$ cat config.mk
export PLATFORM = ihp-sg13g2
export DESIGN_NAME = serialize_word
export DESIGN_NICKNAME = d
export VERILOG_FILES = /design/src/rtl/detect_sequence_pkg.sv /design/src/rtl/serialize_word.sv
export SDC_FILE = /design/constraint.sdc
export NUM_CORES = 1
export LEC_CHECK = 0
export BUFFER_PORTS_ARGS = -buffer_cell sg13g2_buf_2
export CAP_MARGIN = 15
export CORE_MARGIN = 25
export CORE_UTILIZATION = 51
export CTS_CLUSTER_DIAMETER = 50
export DETAILED_ROUTE_END_ITERATION = 7
export GPL_TIMING_DRIVEN = 0
export PLACE_DENSITY = 0.76
export SYNTH_ARGS = -nofsm -noshare
export SYNTH_HDL_FRONTEND = slang
export SYNTH_SLANG_ARGS = --single-unit
$ cat constraint.sdc
create_clock -name clk -period 1 [get_ports clk]
set_input_delay 0.1 -clock clk [delete_from_list [all_inputs] [get_ports clk]]
set_output_delay 0.1 -clock clk [all_outputs]
set_load 0.01 [all_outputs]
$ cat src/rtl/detect_sequence_pkg.sv
// Shared definitions for the serial sequence detector path.
//   W         : word width (bits per word)
//   w_t       : word type
//   SEQUENCE  : pattern the downstream detector looks for
//   ser_fsm_t : serializer state encoding
package detect_sequence_pkg;

  localparam int unsigned W = 8;

  typedef logic [W-1:0] w_t;

  localparam w_t SEQUENCE = 8'b1001_1010;

  typedef enum logic {
    IDLE,
    SHIFT
  } ser_fsm_t;

endpackage

$ cat src/rtl/serialize_word.sv
// Parallel-to-serial stage: accepts W-bit words over valid/ready and shifts them
// out MSB first, one bit per enabled cycle, with no gap between back-to-back words.
// Ports:
//   clk       : clock, rising edge
//   rst_n     : asynchronous active-low reset
//   en        : bit-rate strobe; the serial output only advances when high
//   in_vld    : upstream word valid
//   in_w      : upstream word
//   in_rdy    : ready; low only while the one-word pending buffer is full
//   out_r     : registered serial bit (IDLE_BIT when idle)
//   out_vld_r : out_r carries a word bit
//   busy_r    : shifting a word or holding a pending word
module serialize_word
  import detect_sequence_pkg::*;
#(
  parameter int unsigned W        = detect_sequence_pkg::W,
  parameter logic        IDLE_BIT = 1'b0
) (
  input  logic         clk,
  input  logic         rst_n,
  input  logic         en,
  input  logic         in_vld,
  input  logic [W-1:0] in_w,
  output logic         in_rdy,
  output logic         out_r,
  output logic         out_vld_r,
  output logic         busy_r
);

  localparam int unsigned CntW = (W > 1) ? $clog2(W) : 1;

  ser_fsm_t        r_state, w_state_d;
  logic [CntW-1:0] r_cnt, w_cnt_d;
  logic [W-1:0]    r_shift, w_shift_d;
  logic [W-1:0]    r_pend, w_pend_d;
  logic            r_pend_vld, w_pend_vld_d;
  logic            w_out_d, w_out_vld_d, w_busy_d;
  logic            w_accept, w_load, w_have_src;
  logic [W-1:0]    w_src;

  // Ready depends only on the pending flag, so there is no in_vld -> in_rdy path.
  assign in_rdy = ~r_pend_vld;

  always_comb begin
    w_accept   = in_vld & ~r_pend_vld;
    // A new word may start when idle or when the last bit of the current one is out.
    w_load     = en & ((r_state == IDLE) | (r_cnt == '0));
    // The pending word is older than anything arriving now, so it goes first.
    w_src      = r_pend_vld ? r_pend : in_w;
    w_have_src = r_pend_vld | w_accept;

    w_state_d    = r_state;
    w_cnt_d      = r_cnt;
    w_shift_d    = r_shift;
    w_out_d      = out_r;
    w_out_vld_d  = out_vld_r;
    w_pend_d     = r_pend;
    w_pend_vld_d = r_pend_vld;

    if (w_load) begin
      if (w_have_src) begin
        w_shift_d   = w_src << 1;
        w_out_d     = w_src[W-1];
        w_out_vld_d = 1'b1;
        w_cnt_d     = CntW'(W - 1);
        w_state_d   = SHIFT;
      end else begin
        w_out_d     = IDLE_BIT;
        w_out_vld_d = 1'b0;
        w_state_d   = IDLE;
      end
    end else if (en && (r_state == SHIFT)) begin
      w_out_d   = r_shift[W-1];
      w_shift_d = r_shift << 1;
      w_cnt_d   = r_cnt - 1'b1;
    end

    if (w_load && r_pend_vld) begin
      // Pending word consumed; any word accepted now refills the buffer.
      w_pend_vld_d = w_accept;
      if (w_accept) w_pend_d = in_w;
    end else if (w_accept && !w_load) begin
      w_pend_d     = in_w;
      w_pend_vld_d = 1'b1;
    end

    w_busy_d = (w_state_d == SHIFT) | w_pend_vld_d;
  end

  always_ff @(posedge clk or negedge rst_n) begin
    if (!rst_n) begin
      r_state    <= IDLE;
      r_cnt      <= '0;
      r_shift    <= '0;
      r_pend     <= '0;
      r_pend_vld <= 1'b0;
      out_r      <= IDLE_BIT;
      out_vld_r  <= 1'b0;
      busy_r     <= 1'b0;
    end else begin
      r_state    <= w_state_d;
      r_cnt      <= w_cnt_d;
      r_shift    <= w_shift_d;
      r_pend     <= w_pend_d;
      r_pend_vld <= w_pend_vld_d;
      out_r      <= w_out_d;
      out_vld_r  <= w_out_vld_d;
      busy_r     <= w_busy_d;
    end
  end

endmodule
Word level (Yosys, flattened, before mapping)
Cells that the tools add are included.
{"block": "totals", "ff_bits": 24, "out_inout_bits": 4, "word_cells": 44}
{"block": "op_classes", "add_sub_neg": 1, "n_eq_ne": 2, "mux": 17, "bitwise": 7, "reduce_logical": 9}
{"op": "2-to-1 mux 8 bit", "n": 7}
{"op": "2-to-1 mux 3 bit", "n": 3}
{"op": "2-to-1 mux 1 bit", "n": 7}
{"op": "AND reduction 2 bit", "n": 2}
{"op": "nonzero test 2 bit", "n": 2}
{"op": "logical AND 1 bit", "n": 3}
{"op": "logical NOT 3 bit", "n": 1}
{"op": "bitwise OR 1 bit", "n": 3}
{"op": "subtractor 3 x 1 -> 3 bit (second input constant)", "n": 1}
{"op": "bitwise AND 1 bit", "n": 2}
{"op": "!= test 2 x 1 -> 1 bit (second input constant)", "n": 1}
{"op": "!= test 2 bit (second input constant)", "n": 1}
{"op": "inverter 1 bit", "n": 2}
{"op": "logical NOT 1 bit", "n": 1}

Longest topological paths before layout
Gate-level depths: netlist (run 1).
{"block": "depth", "depth_word": 8, "ltp_mapped": 7, "mapped_depth_nobuf": 4}

Worst setup path before layout (run 1)
Ideal clock, no wire load.
{"block": "synth_timing", "kind": "register to register", "from": "reg r_cnt[2]", "to": "reg r_pend[0]", "setup_ns": 0.122, "arrival_ns": 0.825, "required_ns": 0.878, "setup_slack_ns": 0.053, "path_stages_with_launch": 5, "n_path_buf": 0, "cell_sequence": "dfrbpq_1 -> or3_2 -> a21o_2 -> nand2_2 -> mux2_1"}
{"block": "synth_between", "elab_chain_cells": 7}
{"item": "start: declaration", "line_no": "serialize_word.sv:33", "rtl": "logic [CntW-1:0] r_cnt, w_cnt_d;"}
{"item": "start signal: assignment", "line_no": "serialize_word.sv:102", "rtl": "r_cnt <= w_cnt_d;"}
{"item": "logical NOT 3 bit *", "line_no": "serialize_word.sv:47", "rtl": "w_load = en & ((r_state == IDLE) | (r_cnt == '0));"}
{"item": "bitwise OR 1 bit *", "line_no": "serialize_word.sv:47"}
{"item": "bitwise AND 1 bit *", "line_no": "serialize_word.sv:47"}
{"item": "logical NOT 1 bit", "line_no": "serialize_word.sv:82", "rtl": "end else if (w_accept && !w_load) begin"}
{"item": "logical AND 1 bit", "line_no": "serialize_word.sv:82"}
{"item": "nonzero test 2 bit (no source line)"}
{"item": "AND reduction 2 bit (no source line)"}
{"item": "end signal: assignment", "line_no": "serialize_word.sv:104", "rtl": "r_pend <= w_pend_d;"}
{"item": "end: declaration", "line_no": "serialize_word.sv:35", "rtl": "logic [W-1:0] r_pend, w_pend_d;"}
Mark *: on every way between the ends. The rest lies on a longest branch, timed or not.
A chain may end at the register's enable or synchronous reset.

Worst setup path in the final report (run 1)
{"block": "layout_timing", "from": "reg r_cnt[1]", "to": "reg r_pend[2]"}
Same word-level chain as after synthesis.

==> results of run 1 <==
[flip-flops by register name, indices dropped and copies added (netlist names)]
name        count
r_pend_vld      1
r_shift         7
r_pend          8
busy_r          1
out_r           1
r_cnt           3
out_vld_r       1
r_state         1
[power by group through the flow]
stage | registers (mW) | clock network [mW] | logic (mW)
after floorplan | 1.88 | 0 | 0.551
after global placement | 1.90 | 0 | 0.705
after detailed placement | 1.91 | 0 | 0.747
after CTS | 1.90 | 0.303 | 0.804
after global routing | 1.92 | 0.340 | 1.01
final | 1.89 | 0.296 | 0.920
[logic make-up after synthesis]
kind of cell,after synthesis
multiplexers,10
flip-flops,23
buffers and inverters,24
AND/OR/NAND/NOR,29
AO/OA/AOI/OAI,33
[path summary, 6_finish.rpt]
| check | from | end | slack, ps | cells past startpoint |
|---|---|---|---|---|
| min in group asynchronous | rst_n | r_shift[6]$_DFFE_PN0P_ | 260 | 2 |
| max in group asynchronous | rst_n | out_r$_DFFE_PN0P_ | 430 | 3 |
| min | in_w[6] | r_pend[6]$_DFFE_PN0P_ | 100 | 2 |
| max reg2reg | r_cnt[1]$_DFFE_PN0P_ | r_pend[2]$_DFFE_PN0P_ | 20 | 4 |
| min reg2reg | r_shift[1]$_DFFE_PN0P_ | r_shift[1]$_DFFE_PN0P_ | 300 | 2 |
| max | r_cnt[1]$_DFFE_PN0P_ | r_pend[2]$_DFFE_PN0P_ | 20 | 4 |
[cell type report]
type                       instances  share of cell area [%]
clock inverter                     1                   0.219
clock buffer                       5                    1.83
multi-input combinational         72                    31.2
timing repair buffer              35                    13.8
inverter                          16                    3.58
buffer                             6                    3.73
sequential                        23                    45.6
[synth_stat cells, drive strengths merged]
| master | n |
|---|---|
| or3 | 1 |
| nand3 | 3 |
| buf | 8 |
| or2 | 1 |
| dfrbpq | 23 |
| o21ai | 7 |
| mux2 | 10 |
| a21oi | 8 |
| nor2b | 3 |
| nand2b | 2 |
| nor3 | 1 |
| nor2 | 7 |
| and2 | 3 |
| nand2 | 8 |
| inv | 16 |
| a21o | 2 |
| a22oi | 16 |
[per-stage QoR]
step / setup TNS, ps / total power [mW] / hold WS (ps)
finish: 0 / 3.11 / 95.4
global route: -211 / 3.27 / 72.9
CTS: 0 / 3.00 / 81.9
detailed placement: -1730 / 2.66 / 285
global placement: -238 / 2.60 / 254
floorplan: 0 / 2.43 / 197
[layout by cell type, fill, tap and decap left out, types with 2 or more instances in the layout]
master / n
nand3_1: 3
nand2_2: 2
nor2b_1: 2
a21oi_1: 8
o21ai_1: 7
nand2b_1: 2
nor2_1: 7
dfrbpq_1: 20
dfrbpq_2: 3
buf_4: 3
mux2_1: 9
inv_1: 16
nand2_1: 6
buf_1: 18
buf_8: 3
buf_2: 21
and2_1: 3
a22oi_1: 16
[critical path, cell delays in order, from the launching register on]
cell	delay, ps
dfrbpq_2	210
or3_2	210
a21o_2	150
nand2_2	110
mux2_1	190
[layer usage]
layer / routed length [um] / track usage, % / part of all wire [%]
Metal2: 2100 / 10.9 / 55
Metal3: 1590 / 6.93 / 42
Metal4: 117 / 0 / 3.1
Metal5: 0 / 0 / 0
[what timing repair did]
item                                    4_1_cts  5_1_grt
gates resized for setup                      11        6
hold endpoints to repair                      0        0
setup buffers                                 5        7
pin swaps                                     3        3
endpoints found under the setup margin       17       19
==> metrics.csv, run 1 <==
metric,value,unit
outcome,finished clean,
IO Pins,16,
root buf cell,buf_2,
DP HPWL,2780,um
Arrival @ worst endpoint,1070,ps
Die Width,114,um
total clock buffers created by CTS,5,
GR Overflow Total,0,
Fill cells,199,
fraction of the mapped netlist area in simple logic gates,12.0,%
net switching power,747,uW
clock share of power,9.5,%
initial cell density of the core,54.3,%
clock-pin transition on the worst setup and hold timing paths,70,ps
Switching Fraction,24.0,%
first-pass GRT wire length,5970,um
vias in the first global route,980,
final setup fails,0,
fin util,64.8,%
core area,3830,um^2
clock sink count,23,
die area,13000,um^2
worst-margin pin slew,242,ps
Vias,973,
XOR/XNOR Fraction of Synth Area,0,%
Post-Syn Area per Cell,17.5,um^2
Int Power,2.36,mW
Area Overhead vs Synth,19.4,%
total routed wirelength,3810,um
Worst setup EP type,register,
Compound-Gate Fraction of Synth Area,16.2,%
min Tclk post-route,977,ps
synth warn,1,
H-tree depth,2,
Mapped Nets,131,
register area share after synthesis,54.2,%
area of the multi-input gates,775,um^2
PwrDens,1250,nW/um^2
GPL Wtd Cong,0.484,
Worst slew margin,90.3,%
worst setup path class,register to register,
Detailed Routing Iterations Pass 1,4,
Die H,114,um
"Hold Violations, Final",0,
clock buffer depth,2,
FF/Latch Area,1130,um^2
Tapcells,0,
leading area contributor after synthesis,dfrbpq_1,
Static Leak,98.3,nW
initial antenna violation count,0,
number of diodes,0,
CP Launch Type,register,
pre-CTS WS,-196,ps
largest family of logic cells by synthesized area,compound AO/OA/AOI/OAI gates,
Clock Skew,3.26,ps
via/cell ratio,6.16,
mux cell area share after synthesis,8.82,%
Max-Cap Viols,0,
Tot GR Track Use,4.34,%
row count,16,
RSZ-0062 raised after global routing,yes,
CP max FO,8,
combinational share of power,29.6,%
synthesized area,2080,um^2
Final nets,171,
Synth top area share,54.2,%
placed cell areas,2270,um^2
placed cell count,142,
port bufs,13,
share of layout cells above drive strength 1,24.7,%
WL/cell,24.1,um
Synth Instances,119,
worst hold path class,input port to register,
"Distinct cells, synth",25,
hold-fix buffers at CTS,0,
Detail Route Antenna Nets,0,
Final Max Tran Viols,0,
Residual DRC,0,
Iteration-0 DRC Markers,38,
"Design Area, Final",2480,um^2
worst vdd ir,10.1,mV
pin count of the biggest net entering global routing,9,
"non-filler cells, final",158,
ranking of synthesized cells by area,"dfrbpq_1 54%, a22oi_1 8.4%, mux2_1 7.9%",
Seq pwr share,60.9,%
Max Freq,1020,MHz
pins over their fanout limit,0,
setup ws final,22.7,ps
CTS tree,done,
Final period util,97.7,%
critical path data required time,1090,ps
Clock Latency Late Sink,200,ps
#FFs+latches synth,23,
(Power assumes the default switching activity.)
==> run 2: changes to the inputs <==
==> constraint.sdc (replaced) <==
create_clock -name clk -period 0.8 [get_ports clk]
set_input_delay 0.04 -clock clk [delete_from_list [all_inputs] [get_ports clk]]
set_output_delay 0.04 -clock clk [all_outputs]
set_load 0.01 [all_outputs]
==> run 2 against run 1 <==
Net effect:
- the run now ends with setup timing unresolved
- global-route usage about the same
- power increased by 31%
- maximum frequency decreased by 0.33%
- critical path type unchanged
- critical path depth increased by 1
- register-to-register slack got worse by 200 ps
- worst hold slack got worse by 63 ps
- routed wire length increased by 3.1%
==> metrics.csv, run 2 (synthesized netlist as in run 1, its figures left out) <==
metric,value,unit
RR Startpoint,r_cnt[0]$_DFFE_PN0P_,
H-tree depth,2,
RSZ-0062 raised after global routing,yes,
Max-Cap Viols,0,
GR Overflow Total,0,
CP max FO,4,
Metal4 wire len,231,um
HP Start,in_w[3],
routed wl Metal3,1630,um
number of flip-flops under the largest register name,8,
share of layout cells above drive strength 1,29.0,%
Metal2 wire length,2070,um
FF/Latch Area,1130,um^2
Final nets,168,
root buf cell,buf_2,
total routed wirelength,3930,um
Final Max Tran Viols,0,
placed cell count,142,
Critical Path Start,r_cnt[0]$_DFFE_PN0P_,
pre-CTS WS,-281,ps
worst hold path class,input port to register,
Vias,984,
worst vdd ir,10.7,mV
min Tclk post-route,981,ps
outcome,"complete, but fails checks",
WL/cell,25.3,um
CTS tree,done,
initial antenna violation count,0,
clock share of power,9.0,%
"Design Area, Final",2600,um^2
Switching Fraction,24.3,%
area of the multi-input gates,782,um^2
"Hold Violations, Final",0,
clock buffer depth,2,
Residual DRC,0,
Fill cells,180,
register with the most flip-flops,r_pend,
net switching power,990,uW
GPL Wtd Cong,0.489,
clock sink count,23,
via/cell ratio,6.35,
IO Pins,16,
biggest regs,"r_pend: 8 flops, r_shift: 7 flops, r_cnt: 3 flops",
critical path data required time,880,ps
worst-margin pin slew,238,ps
Clock Skew,6.78,ps
Tapcells,0,
clock-pin transition on the worst setup and hold timing paths,70,ps
first-pass GRT wire length,5950,um
Final period util,123,%
total clock buffers created by CTS,5,
row count,16,
combinational share of power,33.0,%
Area Overhead vs Synth,24.9,%
Static Leak,98.1,nW
number of diodes,0,
Tot GR Track Use,4.36,%
initial cell density of the core,54.3,%
core area,3830,um^2
DP HPWL,2680,um
setup TNS,-3020,ps
Worst setup EP type,register,
setup ws final,-181,ps
most frequent cells in the layout,"19 x buf_2, 19 x dfrbpq_1, 16 x a22oi_1, 15 x inv_1, 13 x buf_1",
Detail Route Antenna Nets,0,
worst setup path class,register to register,
Die Width,114,um
placed cell areas,2290,um^2
die area,13000,um^2
CP Launch Type,register,
pins over their fanout limit,0,
Arrival @ worst endpoint,1070,ps
Iteration-0 DRC Markers,51,
Int Power,3.08,mW
Min Hold Slack,32.2,ps
DR top layer,Metal4,
"non-filler cells, final",155,
port bufs,13,
Clock Latency Late Sink,200,ps
pin count of the biggest net entering global routing,9,
Worst slew margin,90.5,%
PwrDens,1570,nW/um^2
failing checks,setup timing,
final setup fails,21,
Die H,114,um
Detailed Routing Iterations Pass 1,4,
overall power,4.07,mW
hold-fix buffers at CTS,0,
vias in the first global route,968,
Seq pwr share,58.0,%
fin util,67.8,%
Max Freq,1020,MHz
run 2: critical path: stages (launching register included):
cell and delay, ps:
dfrbpq_2 200, or3_2 200, a21o_2 150, buf_1 90, buf_8 80, mux2_2 130
run 2: path summary, 6_finish.rpt:
check                                    endpoint  slack [ps]  cells past startpoint
min in group asynchronous    r_cnt[2]$_DFFE_PN0P_         180                      2
max                         out_vld_r$_DFFE_PN0P_        -180                      5
max in group asynchronous   r_pend[6]$_DFFE_PN0P_         310                      3
min reg2reg                r_shift[1]$_DFFE_PN0P_         300                      2
min                         r_pend[3]$_DFFE_PN0P_          30                      2
max reg2reg                 out_vld_r$_DFFE_PN0P_        -180                      5
run 2: cell type report:
type / count / area share (%)
sequential: 23 / 43.7
clock buffer: 5 / 1.75
timing repair buffer: 33 / 16.4
clock inverter: 1 / 0.210
multi-input combinational: 72 / 30.1
inverter: 16 / 3.91
buffer: 5 / 3.91
run 2: power by group through the flow:
stage | combinational [mW] | clock [mW] | sequential, mW
final | 1.34 | 0.366 | 2.36
after global routing | 1.45 | 0.424 | 2.40
after CTS | 1.21 | 0.375 | 2.36
after detailed placement | 0.956 | 0 | 2.40
after global placement | 0.901 | 0 | 2.38
after floorplan | 0.705 | 0 | 2.36
run 2: repair_timing:
| action | 4_1_cts | 5_1_grt |
|---|---|---|
| pin swaps | 6 | 1 |
| setup buffers | 7 | 3 |
| gates resized for setup | 23 | 6 |
| setup endpoints to repair | 23 | 24 |
run 2: metal layers:
metal / track usage (%) / up-vias
Metal5: 0 / -
Metal1: - / 496
Metal3: 6.33 / 33
Metal2: 11.8 / 455
Metal4: 0 / 0
==> run 3: changes to the inputs <==
--- a/config.mk
+++ b/config.mk
@@ -7,12 +7,12 @@
 export LEC_CHECK = 0
 export BUFFER_PORTS_ARGS = -buffer_cell sg13g2_buf_2
 export CAP_MARGIN = 15
-export CORE_MARGIN = 25
-export CORE_UTILIZATION = 51
+export CORE_AREA = 25 25 88 91
 export CTS_CLUSTER_DIAMETER = 50
 export DETAILED_ROUTE_END_ITERATION = 7
+export DIE_AREA = 0 0 113 116
 export GPL_TIMING_DRIVEN = 0
-export PLACE_DENSITY = 0.76
+export PLACE_DENSITY = 0.75
 export SYNTH_ARGS = -nofsm -noshare
 export SYNTH_HDL_FRONTEND = slang
 export SYNTH_SLANG_ARGS = --single-unit
==> constraint.sdc (replaced) <==
create_clock -name clk -period 1.2 [get_ports clk]
set_input_delay 0.06 -clock clk [delete_from_list [all_inputs] [get_ports clk]]
set_output_delay 0.06 -clock clk [all_outputs]
set_load 0.01 [all_outputs]
==> run 3 against run 2 <==
Net effect:
- sequential power is 33% lower
- setup slack improved by 300 ps
- die area increased by 1.1%
- the run now ends clean
- cell area down 10%
- utilization down 9.7 points
- maximum frequency fell by 9.5%
==> metrics.csv, run 3 (synthesized netlist as in run 1, its figures left out) <==
metric,value,unit
cts repair resizes,0,
GPL Wtd Cong,0.480,
number of diodes,0,
Residual DRC,0,
Die Width,113,um
final setup fails,0,
Final Max Tran Viols,0,
crit-path cells,or3_2 -> a21o_2 -> nand2_2 -> mux2_1,
R2R cell count,4,
clock sink count,23,
CP max FO,8,
clock buffer depth,2,
first-pass GRT wire length,5930,um
Max Freq,923,MHz
Hold Path Cell Cnt,2,
RR Startpoint,r_cnt[2]$_DFFE_PN0P_,
share of layout cells above drive strength 1,22.3,%
total routed wirelength,3640,um
combinational share of power,25.6,%
Max-Cap Viols,0,
"Hold Violations, Final",0,
PwrDens,1060,nW/um^2
"Design Area, Final",2330,um^2
initial cell density of the core,51.9,%
clock share of power,10.4,%
CTS tree,done,
Seq pwr share,63.9,%
Hold Path End,r_pend[7]$_DFFE_PN0P_,
r2r endpoint,r_pend[2]$_DFFE_PN0P_,
worst hold path class,input port to register,
pins over their fanout limit,0,
die area,13100,um^2
Final nets,161,
hold-fix buffers at CTS,0,
"commonest non-fill, non-tap cell in the layout",buf_2,
Static Leak,118,nW
GR Overflow Total,0,
root buf cell,buf_2,
Tot GR Track Use,4.22,%
most frequent cells in the layout,"24 x buf_2, 23 x dfrbpq_1, 16 x a22oi_1, 16 x inv_1",
clock-pin transition on the worst setup and hold timing paths,70,ps
Setup Buffers After CTS,0,
Worst slew margin,90.6,%
DP HPWL,2810,um
register with the most flip-flops,r_pend,
WL/cell,24.6,um
Int Power,1.87,mW
"non-filler cells, final",148,
Worst setup EP type,register,
min Tclk post-route,1080,ps
Switching Fraction,24.0,%
IO Pins,16,
pin count of the biggest net entering global routing,9,
worst vdd ir,6.87,mV
placed cell areas,2270,um^2
Iteration-0 DRC Markers,63,
placed cell count,142,
CP Launch Type,register,
Detail Route Antenna Nets,0,
Detailed Routing Iterations Pass 1,4,
Clock Skew,3.55,ps
H-tree depth,2,
Area Overhead vs Synth,11.9,%
via/cell ratio,6.03,
setup TNS,0,ps
slowest CP cell,dfrbpq_1,
Clock Latency Late Sink,210,ps
critical path data required time,1300,ps
worst setup path class,register to register,
Die H,116,um
net switching power,589,uW
Final period util,90.3,%
Tapcells,0,
vias in the first global route,961,
port bufs,13,
core area,4010,um^2
CP max stage delay,230,ps
HP Start,in_w[7],
biggest regs,"r_pend: 8 flops, r_shift: 7 flops, r_cnt: 3 flops",
outcome,finished clean,
initial antenna violation count,0,
Vias,892,
total clock buffers created by CTS,5,
Arrival @ worst endpoint,1180,ps
RSZ-0062 raised after global routing,no,
row count,17,
Reg2Reg Setup Slack,120,ps
worst-margin pin slew,236,ps
Fill cells,222,
number of flip-flops under the largest register name,8,
Min Hold Slack,44.4,ps
[run 3: final cells by class]
cell class	count	area [um^2]	area share, %
Clock buffer	5	45.4	1.95
Clock inverter	1	5.44	0.234
Multi-Input combinational cell	72	769	33.1
Sequential cell	23	1130	48.4
Buffer	8	94.3	4.06
Timing Repair Buffer	23	196	8.42
Inverter	16	88.9	3.82
[run 3: power groups by stage]
stage	clock, mW	combinational, mW	sequential, mW
after floorplan	0	0.459	1.56
after global placement	0	0.590	1.58
after detailed placement	0	0.630	1.59
after CTS	0.258	0.634	1.57
after global routing	0.292	0.712	1.60
final	0.256	0.630	1.57
[run 3: critical path, delay by kind of cell (launching register included)]
| family | cells | cell delay [ps] |
|---|---|---|
| mux | 1 | 190 |
| simple gates | 2 | 360 |
| compound gates | 1 | 200 |
| flops | 1 | 230 |
[run 3: metal layers]
| layer | vias to the layer above | wire [um] | GRT usage, % | share of wire [%] |
|---|---|---|---|---|
| Metal2 | 404 | 1930 | 10.4 | 53 |
| Metal5 | - | 0 | 0 | 0 |
| Metal4 | 0 | 38 | 0.105 | 1.0 |
| Metal1 | 479 | - | - | - |
| Metal3 | 9 | 1670 | 6.75 | 46 |
[run 3: worst max path at each step]
stage | from | end | slack (ps)
final | r_cnt[2]$_DFFE_PN0P_ | r_pend[2]$_DFFE_PN0P_ | 120
after floorplan | r_cnt[2]$_DFFE_PN0P_ | r_pend[0]$_DFFE_PN0P_ | 250
after global placement | r_cnt[2]$_DFFE_PN0P_ | r_pend[6]$_DFFE_PN0P_ | 160
after detailed placement | r_pend_vld$_DFF_PN0_ | out_r$_DFFE_PN0P_ | 30
after global routing | r_state$_DFF_PN0_ | r_shift[6]$_DFFE_PN0P_ | 30
after CTS | r_pend_vld$_DFF_PN0_ | out_r$_DFFE_PN0P_ | 10
[run 3: stage by stage]
stage | setup slack [ps] | utilization, % | power (mW)
floorplan | 253 | - | 2.02
global placement | 155 | 54.8 | 2.17
detailed placement | 28.2 | 56.6 | 2.22
CTS | 11.6 | 57.9 | 2.46
global route | 32.3 | 58.0 | 2.60
finish | 116 | 58.0 | 2.46
